`src/rtl/order_pkg.sv`:
```
// Shared definitions for the order arbiter: FSM state codes and the default price width.
package order_pkg;

  localparam int unsigned PRICE_W_DEF = 8;

  typedef enum logic [1:0] {
    ST_IDLE  = 2'b00,
    ST_ISSUE = 2'b01,
    ST_WAIT  = 2'b10,
    ST_HALT  = 2'b11
  } state_t;

endpackage

```
`src/rtl/rr_priority_pick.sv`:
```
// Combinational round-robin pick: returns the first requesting index after ptr,
// wrapping modulo N_SRC.
module rr_priority_pick #(
  parameter int unsigned N_SRC = 4
) (
  input  logic [N_SRC-1:0]         req,
  input  logic [$clog2(N_SRC)-1:0] ptr,
  output logic [$clog2(N_SRC)-1:0] gnt_idx,
  output logic                     any_req
);

  localparam int unsigned IDX_W = $clog2(N_SRC);

  logic [N_SRC-1:0] rot;
  logic [31:0]      base;
  logic [31:0]      off;
  logic             found;

  // Rotate so the slot after ptr sits at bit 0, take the lowest set bit, map back.
  always_comb begin
    base  = (32'(ptr) + 32'd1) % N_SRC;
    rot   = '0;
    off   = '0;
    found = 1'b0;
    for (int unsigned k = 0; k < N_SRC; k++) begin
      rot[k] = req[IDX_W'((base + k) % N_SRC)];
    end
    for (int unsigned k = 0; k < N_SRC; k++) begin
      if (rot[k] && !found) begin
        off   = k;
        found = 1'b1;
      end
    end
    any_req = found;
    gnt_idx = IDX_W'((base + off) % N_SRC);
  end

endmodule

```
`src/rtl/order_arbiter.sv`:
```
// Round-robin scheduler sharing one matching engine between N_SRC order sources;
// issues one order, waits MATCH_LAT cycles and attributes any match to its source.
module order_arbiter
  import order_pkg::*;
#(
  parameter int unsigned N_SRC     = 4,
  parameter int unsigned PRICE_W   = PRICE_W_DEF,
  parameter int unsigned MATCH_LAT = 2
) (
  input  logic                       clk,
  input  logic                       reset,
  input  logic [N_SRC-1:0]           src_valid,
  input  logic [N_SRC*PRICE_W-1:0]   src_buy,
  input  logic [N_SRC*PRICE_W-1:0]   src_sell,
  output logic [N_SRC-1:0]           src_ready,
  input  logic                       halt_flag,
  input  logic                       match_flag,
  output logic                       order_valid,
  output logic [PRICE_W-1:0]         buy_price,
  output logic [PRICE_W-1:0]         sell_price,
  output logic                       match_pulse,
  output logic [$clog2(N_SRC)-1:0]   match_src,
  output logic [1:0]                 state
);

  localparam int unsigned IDX_W = $clog2(N_SRC);
  localparam int unsigned CNT_W = (MATCH_LAT > 1) ? $clog2(MATCH_LAT) : 1;
  localparam logic [CNT_W-1:0] CNT_LOAD  = CNT_W'(MATCH_LAT - 1);
  localparam logic [IDX_W-1:0] PTR_RESET = IDX_W'(N_SRC - 1);

  state_t             state_q, state_d;
  logic [IDX_W-1:0]   rr_ptr_q, rr_ptr_d;
  logic [IDX_W-1:0]   cur_src_q, cur_src_d;
  logic [CNT_W-1:0]   cnt_q, cnt_d;
  logic               halt_seen_q, halt_seen_d;
  logic               match_seen_q, match_seen_d;
  logic               order_valid_d;
  logic               match_pulse_d;
  logic [IDX_W-1:0]   match_src_d;
  logic [PRICE_W-1:0] buy_d, sell_d;

  logic [IDX_W-1:0]   pick_idx;
  logic               pick_any;
  logic [PRICE_W-1:0] buy_arr  [N_SRC];
  logic [PRICE_W-1:0] sell_arr [N_SRC];

  for (genvar i = 0; i < N_SRC; i++) begin : g_unpack
    assign buy_arr[i]  = src_buy[i*PRICE_W +: PRICE_W];
    assign sell_arr[i] = src_sell[i*PRICE_W +: PRICE_W];
  end

  rr_priority_pick #(
    .N_SRC (N_SRC)
  ) u_pick (
    .req     (src_valid),
    .ptr     (rr_ptr_q),
    .gnt_idx (pick_idx),
    .any_req (pick_any)
  );

  // Next-state, grant and datapath decisions.
  always_comb begin
    state_d       = state_q;
    rr_ptr_d      = rr_ptr_q;
    cur_src_d     = cur_src_q;
    cnt_d         = cnt_q;
    halt_seen_d   = halt_seen_q;
    match_seen_d  = match_seen_q;
    order_valid_d = 1'b0;
    match_pulse_d = 1'b0;
    match_src_d   = match_src;
    buy_d         = buy_price;
    sell_d        = sell_price;
    src_ready     = '0;

    unique case (state_q)
      ST_IDLE: begin
        if (halt_flag) begin
          state_d = ST_HALT;
        end else if (pick_any && !reset) begin
          src_ready[pick_idx] = 1'b1;
          buy_d               = buy_arr[pick_idx];
          sell_d              = sell_arr[pick_idx];
          order_valid_d       = 1'b1;
          rr_ptr_d            = pick_idx;
          cur_src_d           = pick_idx;
          state_d             = ST_ISSUE;
        end
      end
      ST_ISSUE: begin
        cnt_d        = CNT_LOAD;
        halt_seen_d  = halt_flag;
        match_seen_d = 1'b0;
        state_d      = ST_WAIT;
      end
      ST_WAIT: begin
        if (halt_flag) begin
          halt_seen_d = 1'b1;
        end
        // Only the first match in the window is attributed.
        if (match_flag && !match_seen_q) begin
          match_pulse_d = 1'b1;
          match_src_d   = cur_src_q;
          match_seen_d  = 1'b1;
        end
        if (cnt_q == '0) begin
          state_d = (halt_flag || halt_seen_q) ? ST_HALT : ST_IDLE;
        end else begin
          cnt_d = cnt_q - CNT_W'(1);
        end
      end
      ST_HALT: begin
        if (!halt_flag) begin
          state_d = ST_IDLE;
        end
      end
      default: state_d = ST_IDLE;
    endcase
  end

  always_ff @(posedge clk or posedge reset) begin
    if (reset) begin
      state_q      <= ST_IDLE;
      rr_ptr_q     <= PTR_RESET;
      cur_src_q    <= '0;
      cnt_q        <= '0;
      halt_seen_q  <= 1'b0;
      match_seen_q <= 1'b0;
      order_valid  <= 1'b0;
      match_pulse  <= 1'b0;
      match_src    <= '0;
      buy_price    <= '0;
      sell_price   <= '0;
    end else begin
      state_q      <= state_d;
      rr_ptr_q     <= rr_ptr_d;
      cur_src_q    <= cur_src_d;
      cnt_q        <= cnt_d;
      halt_seen_q  <= halt_seen_d;
      match_seen_q <= match_seen_d;
      order_valid  <= order_valid_d;
      match_pulse  <= match_pulse_d;
      match_src    <= match_src_d;
      buy_price    <= buy_d;
      sell_price   <= sell_d;
    end
  end

  assign state = state_q;

endmodule

```
`config.mk`:
```
export PLATFORM = asap7
export DESIGN_NAME = order_arbiter
export DESIGN_NICKNAME = d
export VERILOG_FILES = /design/src/rtl/order_pkg.sv /design/src/rtl/rr_priority_pick.sv /design/src/rtl/order_arbiter.sv
export SDC_FILE = /design/constraint.sdc
export NUM_CORES = 1
export LEC_CHECK = 0
export BUFFER_PORTS_ARGS = -buffer_cell BUFx2_ASAP7_75t_R
export CORE_UTILIZATION = 50
export CORNER = TC
export DETAILED_ROUTE_END_ITERATION = 7
export GPL_ROUTABILITY_DRIVEN = 0
export PLACE_DENSITY = 0.82
export SETUP_SLACK_MARGIN = 30.0
export SLEW_MARGIN = 20
export SYNTH_ARGS = -nofsm -noshare
export SYNTH_HDL_FRONTEND = slang
export SYNTH_HIERARCHICAL = 1
export SYNTH_MINIMUM_KEEP_SIZE = 0
export SYNTH_SLANG_ARGS = --single-unit
```
`constraint.sdc`:
```
# times in ps, capacitances in fF
create_clock -name clk -period 450 [get_ports clk]
set_input_delay 90 -clock clk [delete_from_list [all_inputs] [get_ports clk]]
set_output_delay 90 -clock clk [all_outputs]
set_load 5 [all_outputs]
```
==> impl_metrics.env, run 1 <==
export IMPL_yosysSeqAreaShare_pct=36.3
export IMPL_r2r_slack_ps=75
export IMPL_yosysWarnings=33
export IMPL_syn_avg_cell_area_um2=0.118
export IMPL_fmax_ghz=2.41
export IMPL_first_global_vias=2592
export IMPL_drtAntennaViolNets=0
export IMPL_p_leak_nw=28.0
export IMPL_m2_length_um=248
export IMPL_fin_cells=438
export IMPL_track_usage_pct=9.37
export IMPL_critPathBufInv=3
export IMPL_cp_slowest_cell="DFFASRHQNx1"
export IMPL_vias=2646
export IMPL_status="finished clean"
export IMPL_rsz0062_at_grt="yes"
export IMPL_finalMaxSlewViolations=0
export IMPL_cts_tree="built"
export IMPL_rr_worst_depth=9
export IMPL_synth_cell_type_count=28
export IMPL_fin_tns_setup_ps=0
export IMPL_clock_skew_ps=3.85
export IMPL_vias_per_cell=6.04
export IMPL_synthCells=256
export IMPL_dp_hpwl_um=565
export IMPL_firstDrtPassIters=3
export IMPL_ys_ff_latch=29
export IMPL_root_buffer="BUFx2"
export IMPL_r2r_end="sell_price[7]$_DFFE_PP0P_"
export IMPL_layout_nets=453
export IMPL_synthesis_area_um2=30.3
export IMPL_area_delta_synth_final_pct=32.7
export IMPL_cp_startpoint="rr_ptr_q[1]$_DFFE_PP1P_"
export IMPL_drive_above_1_share_pct=42.9
export IMPL_cts_sinks=29
export IMPL_hold_viol=0
export IMPL_worst_setup_path_type="reg -> out"
export IMPL_crit_end="src_ready[3]"
export IMPL_die_area_um2=95.6
export IMPL_portBuffers=97
export IMPL_cts_htree_levels=2
export IMPL_path_depth=7
export IMPL_startpoint_type="register"
export IMPL_drtIter0Drc=43
export IMPL_clk_pin_slew_ps=27
export IMPL_period_share_pct=92.1
export IMPL_rows=28
export IMPL_power_mw=0.497
export IMPL_synth_area_top_cells="DFFASRHQNx1, OA211x2, NAND2x1"
export IMPL_finalSetupViolations=0
export IMPL_final_cell_mix="BUFx2, INVx1, NAND2x1"
export IMPL_path_max_fanout=14
export IMPL_drc=0
export IMPL_start_util_pct=51.8
export IMPL_mostFrequentLayoutCell="BUFx2"
export IMPL_synth_top_area_cell="DFFASRHQNx1"
export IMPL_arrival_ps=324
export IMPL_finalCriticalPeriod_ps=414
export IMPL_cts_buffer_depth=2
export IMPL_required_ps=360
export IMPL_max_stage_delay_ps=72
export IMPL_synth_top_area_share_pct=36.3
export IMPL_r2r_start="rr_ptr_q[1]$_DFFE_PP1P_"
export IMPL_slew_headroom_pct=48.9
export IMPL_numCtsBuffers=5
export IMPL_clock_latency_ps=49
export IMPL_fp_dieH_um=9.78
export IMPL_num_antenna_cells=0
export IMPL_grt_pass1_wl_um=1160
export IMPL_m3_length_um=324
export IMPL_max_slew_worst_pin_slew_ps=164
export IMPL_peakVddDrop_v=0.00340
export IMPL_hp_class="reg -> reg"
export IMPL_critPathTopFamily="buffers and inverters"
export IMPL_wl_m4_um=80
export IMPL_cp_end_kind="primary output"
export IMPL_grt_max_degree=37
export IMPL_postCtsHoldBufs=0
export IMPL_maxCapViolCount=0
export IMPL_p_per_area_nw_per_um2=12400
export IMPL_wl_per_cell_um=1.61
export IMPL_dp_cells=428
export IMPL_drt_total_wl_um=706
export IMPL_gr_total_overflow=0
export IMPL_path_cells="INVx2 > XNOR2x2 > OA21x2 > AOI211x1 > BUFx6f > AND3x1 > BUFx2"
export IMPL_die_w_um=9.78
export IMPL_core_area_um2=58.4
export IMPL_io_pin_count=98
export IMPL_fillCellCount=352
export IMPL_routed_top_layer="M5"
-- stage by stage --
step                utilization (%)  setup slack, ps  instance area [um^2]  hold WS [ps]
global route                   68.8             25.4                  40.1          56.7
CTS                            68.5             32.3                  40.0          55.6
global placement               67.3             52.6                  39.3          56.4
floorplan                         -             79.4                  31.5          54.8
detailed placement             67.3             52.2                  39.3          56.9
finish                         68.8             35.6                  40.1          55.3
-- metal layers --
layer	vias to the layer above	track usage (%)
M2	1327	21.0
M3	211	17.4
M7	-	0
M6	0	0
M1	1045	-
M4	63	2.76
M5	0	5.02
-- report_power, final --
| group | switching [mW] | leakage [nW] | total [mW] | internal [mW] |
|---|---|---|---|---|
| clock network | 0.0249 | 0.546 | 0.0426 | 0.0178 |
| registers | 0.0300 | 5.18 | 0.158 | 0.128 |
| logic | 0.165 | 22.3 | 0.296 | 0.131 |
-- flip-flops by register name (all words and copies together) (netlist names) --
signal,count
halt_seen_q,1
rr_ptr_q,2
state,2
match_src,2
match_seen_q,1
cur_src_q,2
buy_price,8
match_pulse,1
cnt_q,1
sell_price,8
order_valid,1
-- kinds of logic (layout without fill, tap and decap cells) --
family,after synthesis,after routing,synth area share [%]
buffers and inverters,87,185,15.6
AOI/OAI and AO/OA,73,73,28.0
and+or+nand+nor,64,64,18.9
DFF,29,29,36.3
adders and majority gates,1,1,0.434
other,1,29,0.145
xor gates and xnor gates,1,1,0.530
-- area by class of cell --
class / count / area, um^2 / share of cell area (%)
Multi-Input combinational cell: 139 / 14.5 / 36.1
Sequential cell: 29 / 11.0 / 27.4
Timing Repair Buffer: 106 / 7.92 / 19.7
Inverter: 71 / 3.24 / 8.06
Tap cell: 56 / 1.63 / 4.07
Tie cell: 29 / 1.27 / 3.16
Clock buffer: 8 / 0.583 / 1.45
-- how the worst min path moves through the flow --
stage / start / to / slack [ps] / cells past startpoint
after floorplan: buy_price[0]$_DFFE_PP0P_ / buy_price[0]$_DFFE_PP0P_ / 55 / 1
after global placement: buy_price[3]$_DFFE_PP0P_ / buy_price[3]$_DFFE_PP0P_ / 56 / 1
after detailed placement: buy_price[3]$_DFFE_PP0P_ / buy_price[3]$_DFFE_PP0P_ / 57 / 1
after CTS: buy_price[3]$_DFFE_PP0P_ / buy_price[3]$_DFFE_PP0P_ / 56 / 1
after global routing: buy_price[0]$_DFFE_PP0P_ / buy_price[0]$_DFFE_PP0P_ / 57 / 1
final: sell_price[2]$_DFFE_PP0P_ / sell_price[2]$_DFFE_PP0P_ / 55 / 1
-- worst register-to-register path, stage by stage, from the launching register on --
cell         delay [ps]
DFFASRHQNx1          72
INVx2                23
XNOR2x2              39
OA21x2               18
AOI211x1             34
BUFx3                33
INVx1                36
OA211x2              60
OR3x1                33
OAI21x1               9
-- timing repair --
action	in CTS	in global routing
setup buffers	1	1
endpoints found under the setup margin	2	2
gates resized for setup	1	1
pin swaps	1	1
-- cell usage after synthesis, drive strengths merged --
library cell,n
XNOR2,1
OR3,17
AO22,3
AO221,1
OR5,1
AND3,3
NOR2,3
TIEHI,1
AO21,7
NAND2,36
DFFASRHQN,29
AOI21,4
OAI21,16
AND2,2
AO222,1
BUF,16
INV,71
OA21,5
OA211,34
AND4,1
OR4,1
AOI211,2
MAJ,1
(Power assumes the default switching activity.)
==> run 2: changes to the inputs <==
- BUFFER_PORTS_ARGS: -buffer_cell BUFx2_ASAP7_75t_R -> not set
- CORE_UTILIZATION: 50 -> 61
- DONT_BUFFER_PORTS: not set -> 1
- PLACE_DENSITY: 0.82 -> 0.79
==> run 2 against run 1 <==
Effect of this change:
- global-route usage is essentially flat
- combinational power is 13% lower
- largest power group unchanged
- first-iteration DRC count is 4.7% lower
- total power is 7.3% lower
- sequential share of layout area grew 5.9 points
- routed wire length decreased by 14%
- final cell count shrank 24%
- non-clock buffer count decreased by 97
- register-to-register slack improved by 26 ps
- worst hold slack lost 9.1 ps
- cell area decreased by 18%
==> impl_metrics.env, run 2 (synthesis gave the netlist of run 1 again) <==
export IMPL_grt_max_degree=45
export IMPL_portBuffers=0
export IMPL_root_buffer="BUFx2"
export IMPL_fin_tns_setup_ps=0
export IMPL_hp_class="in -> async"
export IMPL_worst_setup_path_type="reg -> out"
export IMPL_wl_per_cell_um=1.83
export IMPL_die_w_um=9.04
export IMPL_finalCriticalPeriod_ps=402
export IMPL_cts_sinks=29
export IMPL_grt_use_m4_pct=5.21
export IMPL_path_max_fanout=9
export IMPL_slew_headroom_pct=58.2
export IMPL_dp_hpwl_um=474
export IMPL_start_util_pct=64.3
export IMPL_max_stage_delay_ps=87
export IMPL_vias_per_cell=6.74
export IMPL_startpoint_type="register"
export IMPL_die_area_um2=81.8
export IMPL_r2r_end="sell_price[1]$_DFFE_PP0P_"
export IMPL_clk_pin_slew_ps=26
export IMPL_drt_total_wl_um=610
export IMPL_period_share_pct=89.3
export IMPL_num_antenna_cells=0
export IMPL_hold_viol=0
export IMPL_drive_above_1_share_pct=23.6
export IMPL_vias=2252
export IMPL_drtIter0Drc=41
export IMPL_grt_pass1_wl_um=932
export IMPL_cp_end_kind="primary output"
export IMPL_clock_latency_ps=49
export IMPL_cts_buffer_depth=2
export IMPL_clock_skew_ps=3.91
export IMPL_final_cell_mix="INVx1, NAND2x1, OA211x2"
export IMPL_maxCapViolCount=0
export IMPL_busiest_layer="M2"
export IMPL_core_area_um2=47.0
export IMPL_p_per_area_nw_per_um2=13900
export IMPL_track_usage_pct=9.33
export IMPL_io_pin_count=98
export IMPL_required_ps=360
export IMPL_r2r_slack_ps=101
export IMPL_cp_slowest_cell="DFFASRHQNx1"
export IMPL_cts_tree="built"
export IMPL_area_delta_synth_final_pct=9.25
export IMPL_firstDrtPassIters=4
export IMPL_fp_dieH_um=9.04
export IMPL_first_global_vias=2180
export IMPL_finalSetupViolations=0
export IMPL_whs_ps=46.2
export IMPL_drtAntennaViolNets=0
export IMPL_finalMaxSlewViolations=0
export IMPL_status="finished clean"
export IMPL_p_leak_nw=21.2
export IMPL_rsz0062_at_grt="no"
export IMPL_r2r_start="rr_ptr_q[0]$_DFFE_PP1P_"
export IMPL_drc=0
export IMPL_critPathTopFamily="simple AND/OR/NAND/NOR gates"
export IMPL_path_cells="INVx4 > OR5x1 > NOR2x1 > AND2x4"
export IMPL_postCtsHoldBufs=0
export IMPL_mostFrequentLayoutCell="INVx1"
export IMPL_use_m3_pct=15.4
export IMPL_max_slew_worst_pin_slew_ps=134
export IMPL_layout_nets=356
export IMPL_fmax_ghz=2.49
export IMPL_critPathBufInv=1
export IMPL_top_regs="buy_price x8, sell_price x8"
export IMPL_gr_total_overflow=0
export IMPL_rows=25
export IMPL_numCtsBuffers=5
export IMPL_cts_htree_levels=2
export IMPL_peakVddDrop_v=0.00303
export IMPL_arrival_ps=312
export IMPL_rr_worst_depth=8
export IMPL_grt_use_m2_pct=19.1
-- run 2: cell types whose count changed in the layout (fill, tap and decap cells not counted) --
cell    change
INVx2       +1
INVx1       -1
BUFx10      +1
AND2x2      -1
BUFx8       +1
AND2x4      +1
BUFx6f      -1
BUFx2      -99
-- run 2: repair_timing --
action | in CTS | in global routing
setup endpoints to repair | 2 | 2
resized for setup | 0 | 2
setup buffers | 2 | 2
-- run 2: per-layer routing --
metal,routed length [um],up-vias
M4,82,66
M1,-,850
M3,263,181
M7,0,-
M6,0,0
M5,72,0
M2,191,1155
-- run 2: layout make-up --
cell class                      instances  area [um^2]
Tap cell                               50         1.46
Multi-Input combinational cell        139         14.6
Timing Repair Buffer                    9        0.904
Inverter                               71         3.25
Sequential cell                        29         11.0
Tie cell                               29         1.27
Clock buffer                            7        0.612
Fill cell                             271         14.0
-- run 2: worst register-to-register path, stage delays in order (launching register included) --
cell,delay (ps)
DFFASRHQNx1,67
INVx1,20
INVx1,20
AO21x1,27
AO222x2,61
BUFx10,47
OA211x2,45
OR3x1,33
OAI21x1,9
-- run 2: stage by stage --
step	utilization [%]	power [mW]	instances	cell area, um^2	setup slack (ps)
2_1_floorplan	-	0.396	284	31.5	79.4
3_3_place_gp	68.1	0.410	323	32.0	74.6
3_5_place_dp	68.1	0.413	323	32.0	72.8
4_1_cts	69.7	0.457	332	32.8	31.0
5_1_grt	70.3	0.478	334	33.1	32.7
6_report	70.3	0.461	334	33.1	48.1
-- run 2: worst max path at each step --
stage	from	end	slack [ps]	cells after the start
6_report	state[1]$_DFFE_PP0P_	src_ready[1]	48	4
3_3_place_gp	src_valid[1]	src_ready[2]	75	5
5_1_grt	rr_ptr_q[0]$_DFFE_PP1P_	src_ready[1]	33	8
3_5_place_dp	src_valid[1]	src_ready[2]	73	5
2_1_floorplan	src_valid[0]	src_ready[0]	79	8
4_1_cts	rr_ptr_q[1]$_DFFE_PP1P_	src_ready[1]	31	7
-- run 2: report_power, final --
part,internal [mW],switching [mW],leakage [nW]
sequential,0.128,0.0291,5.18
combinational,0.104,0.154,15.4
clock,0.0208,0.0244,0.648
==> run 3: changes to the inputs <==
- ABC_AREA: not set -> 1
- TNS_END_PERCENT: not set -> 20
==> run 3 against run 2 <==
Effect of this change:
- the run now ends with setup timing unresolved
- utilization up 2.4 points
- final cell count up 31%
- clock-buffer cell count up 1
- via count up 22%
- critical path depth up 6
- register-to-register slack worse by 65 ps
- global-route usage about the same
- non-clock buffer count up 23
- routed wire length up 21%
- first-iteration DRC count down 34%
- synthesized area up 32%
- critical endpoint is now src_ready[0]
==> impl_metrics.env, run 3 <==
export IMPL_status="finished with violations"
export IMPL_violations="setup timing"
export IMPL_portBuffers=0
export IMPL_cts_htree_levels=2
export IMPL_crit_end="src_ready[0]"
export IMPL_drc=0
export IMPL_synth_area_top_cells="DFFASRHQNx1, NAND2x1, AOI21x1"
export IMPL_startpoint_type="register"
export IMPL_required_ps=360
export IMPL_num_antenna_cells=0
export IMPL_synth_most_common_cell="NAND2x1"
export IMPL_hold_viol=0
export IMPL_arrival_ps=372
export IMPL_first_global_vias=2693
export IMPL_cts_buffer_depth=2
export IMPL_die_w_um=10.1
export IMPL_drive_above_1_share_pct=21.4
export IMPL_synth_top_area_cell="DFFASRHQNx1"
export IMPL_top_regs="buy_price x8, sell_price x8"
export IMPL_area_delta_synth_final_pct=14.7
export IMPL_cp_end_kind="primary output"
export IMPL_fp_dieH_um=10.1
export IMPL_start_util_pct=63.3
export IMPL_slew_headroom_pct=70.4
export IMPL_hp_class="in -> reg"
export IMPL_path_max_fanout=9
export IMPL_postLayoutCellArea_um2=45.8
export IMPL_cts_sinks=29
export IMPL_clk_pin_slew_ps=29
export IMPL_worst_setup_path_type="reg -> out"
export IMPL_die_area_um2=102
export IMPL_synthFlopType="DFFASRHQNx1"
export IMPL_cts_tree="built"
export IMPL_gr_total_overflow=0
export IMPL_drtAntennaViolNets=0
export IMPL_layout_nets=449
export IMPL_rr_worst_depth=14
export IMPL_maxCapViolCount=0
export IMPL_synthesis_area_um2=39.9
export IMPL_setup_ws_ps=-12.1
export IMPL_r2r_start="rr_ptr_q[0]$_DFFE_PP1P_"
export IMPL_max_slew_worst_pin_slew_ps=94.8
export IMPL_ys_ff_latch=29
export IMPL_drtIter0Drc=27
export IMPL_mostFrequentLayoutCell="NAND2x1"
export IMPL_r2r_slack_ps=36
export IMPL_clock_latency_ps=50
export IMPL_fmax_ghz=2.16
export IMPL_core_area_um2=63.0
export IMPL_rows=29
export IMPL_finalCriticalPeriod_ps=462
export IMPL_clock_skew_ps=4.93
export IMPL_numCtsBuffers=5
export IMPL_grt_max_degree=36
export IMPL_finalSetupViolations=4
export IMPL_wl_per_cell_um=1.69
export IMPL_synth_cell_type_count=26
export IMPL_syn_avg_cell_area_um2=0.122
export IMPL_utilization_pct=72.6
export IMPL_io_pin_count=98
export IMPL_min_path_cells=2
export IMPL_drt_total_wl_um=738
export IMPL_r2r_end="sell_price[6]$_DFFE_PP0P_"
export IMPL_grt_pass1_wl_um=1220
export IMPL_vias_per_cell=6.30
export IMPL_track_usage_pct=9.37
export IMPL_synthCells=327
export IMPL_netlist_top_cells_count="NAND2x1, AOI21x1, INVx1, OAI21x1, NOR2x1"
export IMPL_final_cell_mix="NAND2x1, AOI21x1, OAI21x1"
export IMPL_place_area_um2=42.3
export IMPL_finalMaxSlewViolations=0
export IMPL_synthArstFlopShare_pct=100
export IMPL_vias=2747
export IMPL_period_share_pct=103
export IMPL_root_buffer="BUFx2"
export IMPL_yosysSeqAreaShare_pct=27.6
export IMPL_yosysWarnings=33
export IMPL_cp_startpoint="rr_ptr_q[0]$_DFFE_PP1P_"
export IMPL_firstDrtPassIters=4
export IMPL_rsz0062_at_grt="yes"
export IMPL_dp_hpwl_um=572
export IMPL_synth_top_area_share_pct=27.6
run 3: changes by cell type in the layout (fill, tap and decap cells not counted), moves of 4 or more:
| cell | delta |
|---|---|
| OA211x2 | -34 |
| OR3x1 | -17 |
| BUFx6f | +7 |
| NAND2x2 | +12 |
| NOR2x1 | +27 |
| AND2x2 | +4 |
| BUFx3 | +14 |
| OAI21x1 | +18 |
| AOI21x1 | +35 |
| INVx1 | -34 |
| NOR3x1 | +5 |
| NAND2x1 | +56 |
| NOR2x2 | +5 |
run 3: repair_timing:
action                     4_1_cts  5_1_grt
hold endpoints to repair         0        0
cloned                           1        0
setup endpoints to repair       18       19
hold buffers                     0        0
setup buffers                   17        5
pin swaps                       13        8
gates resized for setup          6        4
run 3: worst min-delay path by stage:
| stage | start | endpoint | slack [ps] |
|---|---|---|---|
| 2_1_floorplan | match_seen_q$_DFFE_PP0P_ | match_seen_q$_DFFE_PP0P_ | 55 |
| 3_3_place_gp | match_seen_q$_DFFE_PP0P_ | match_seen_q$_DFFE_PP0P_ | 57 |
| 3_5_place_dp | match_seen_q$_DFFE_PP0P_ | match_seen_q$_DFFE_PP0P_ | 57 |
| 4_1_cts | halt_flag | halt_seen_q$_DFFE_PP0P_ | 51 |
| 5_1_grt | halt_flag | halt_seen_q$_DFFE_PP0P_ | 48 |
| 6_report | halt_flag | halt_seen_q$_DFFE_PP0P_ | 52 |
run 3: per-layer routing:
metal,track usage (%),wire [um],up-vias
M7,0,0,-
M6,0,0,0
M5,5.11,63,0
M4,4.22,103,47
M3,17.1,330,198
M2,20.0,241,1425
M1,-,-,1077
run 3: area by class of cell:
type | instances | area, um^2
well taps | 58 | 1.69
clock buffers | 8 | 0.919
inverters | 43 | 2.26
flip-flops and latches | 29 | 11.0
multi-input cells | 237 | 25.1
fillers | 352 | 17.2
tie cells | 29 | 1.27
repair buffers | 32 | 3.51
run 3: stage by stage:
stage	setup slack, ps	std cells	hold WS [ps]	TNS (ps)
after floorplan	12.8	355	54.5	0
after global placement	15.8	405	56.6	0
after detailed placement	9.67	405	56.9	0
after CTS	-13.8	431	50.6	-45.2
after global routing	-25.3	436	48.1	-99.0
final	-12.1	436	51.9	-39.4
run 3: worst max-delay path: stages (launching register included):
cell         delay, ps
DFFASRHQNx1         68
INVx3               24
XNOR2x2             49
NOR3x1              21
NOR2x1              21
INVx2               17
NAND2x1             14
XOR2x1              32
BUFx6f              24
INVx6               13
AND3x4              35
run 3: logic make-up (layout without fill, tap and decap cells):
| logic type | Yosys count | count (layout) | synth area share [%] |
|---|---|---|---|
| other | 1 | 29 | 0.110 |
| AOI/OAI and AO/OA | 80 | 80 | 23.0 |
| and+or+nand+nor | 154 | 154 | 37.8 |
| DFF | 29 | 29 | 27.6 |
| xor gates and xnor gates | 3 | 3 | 1.24 |
| buffers and inverters | 60 | 83 | 10.4 |
Power of run 3 is not shown: default switching activity piles up to over one toggle a cycle in this logic, so the estimate is an artifact.
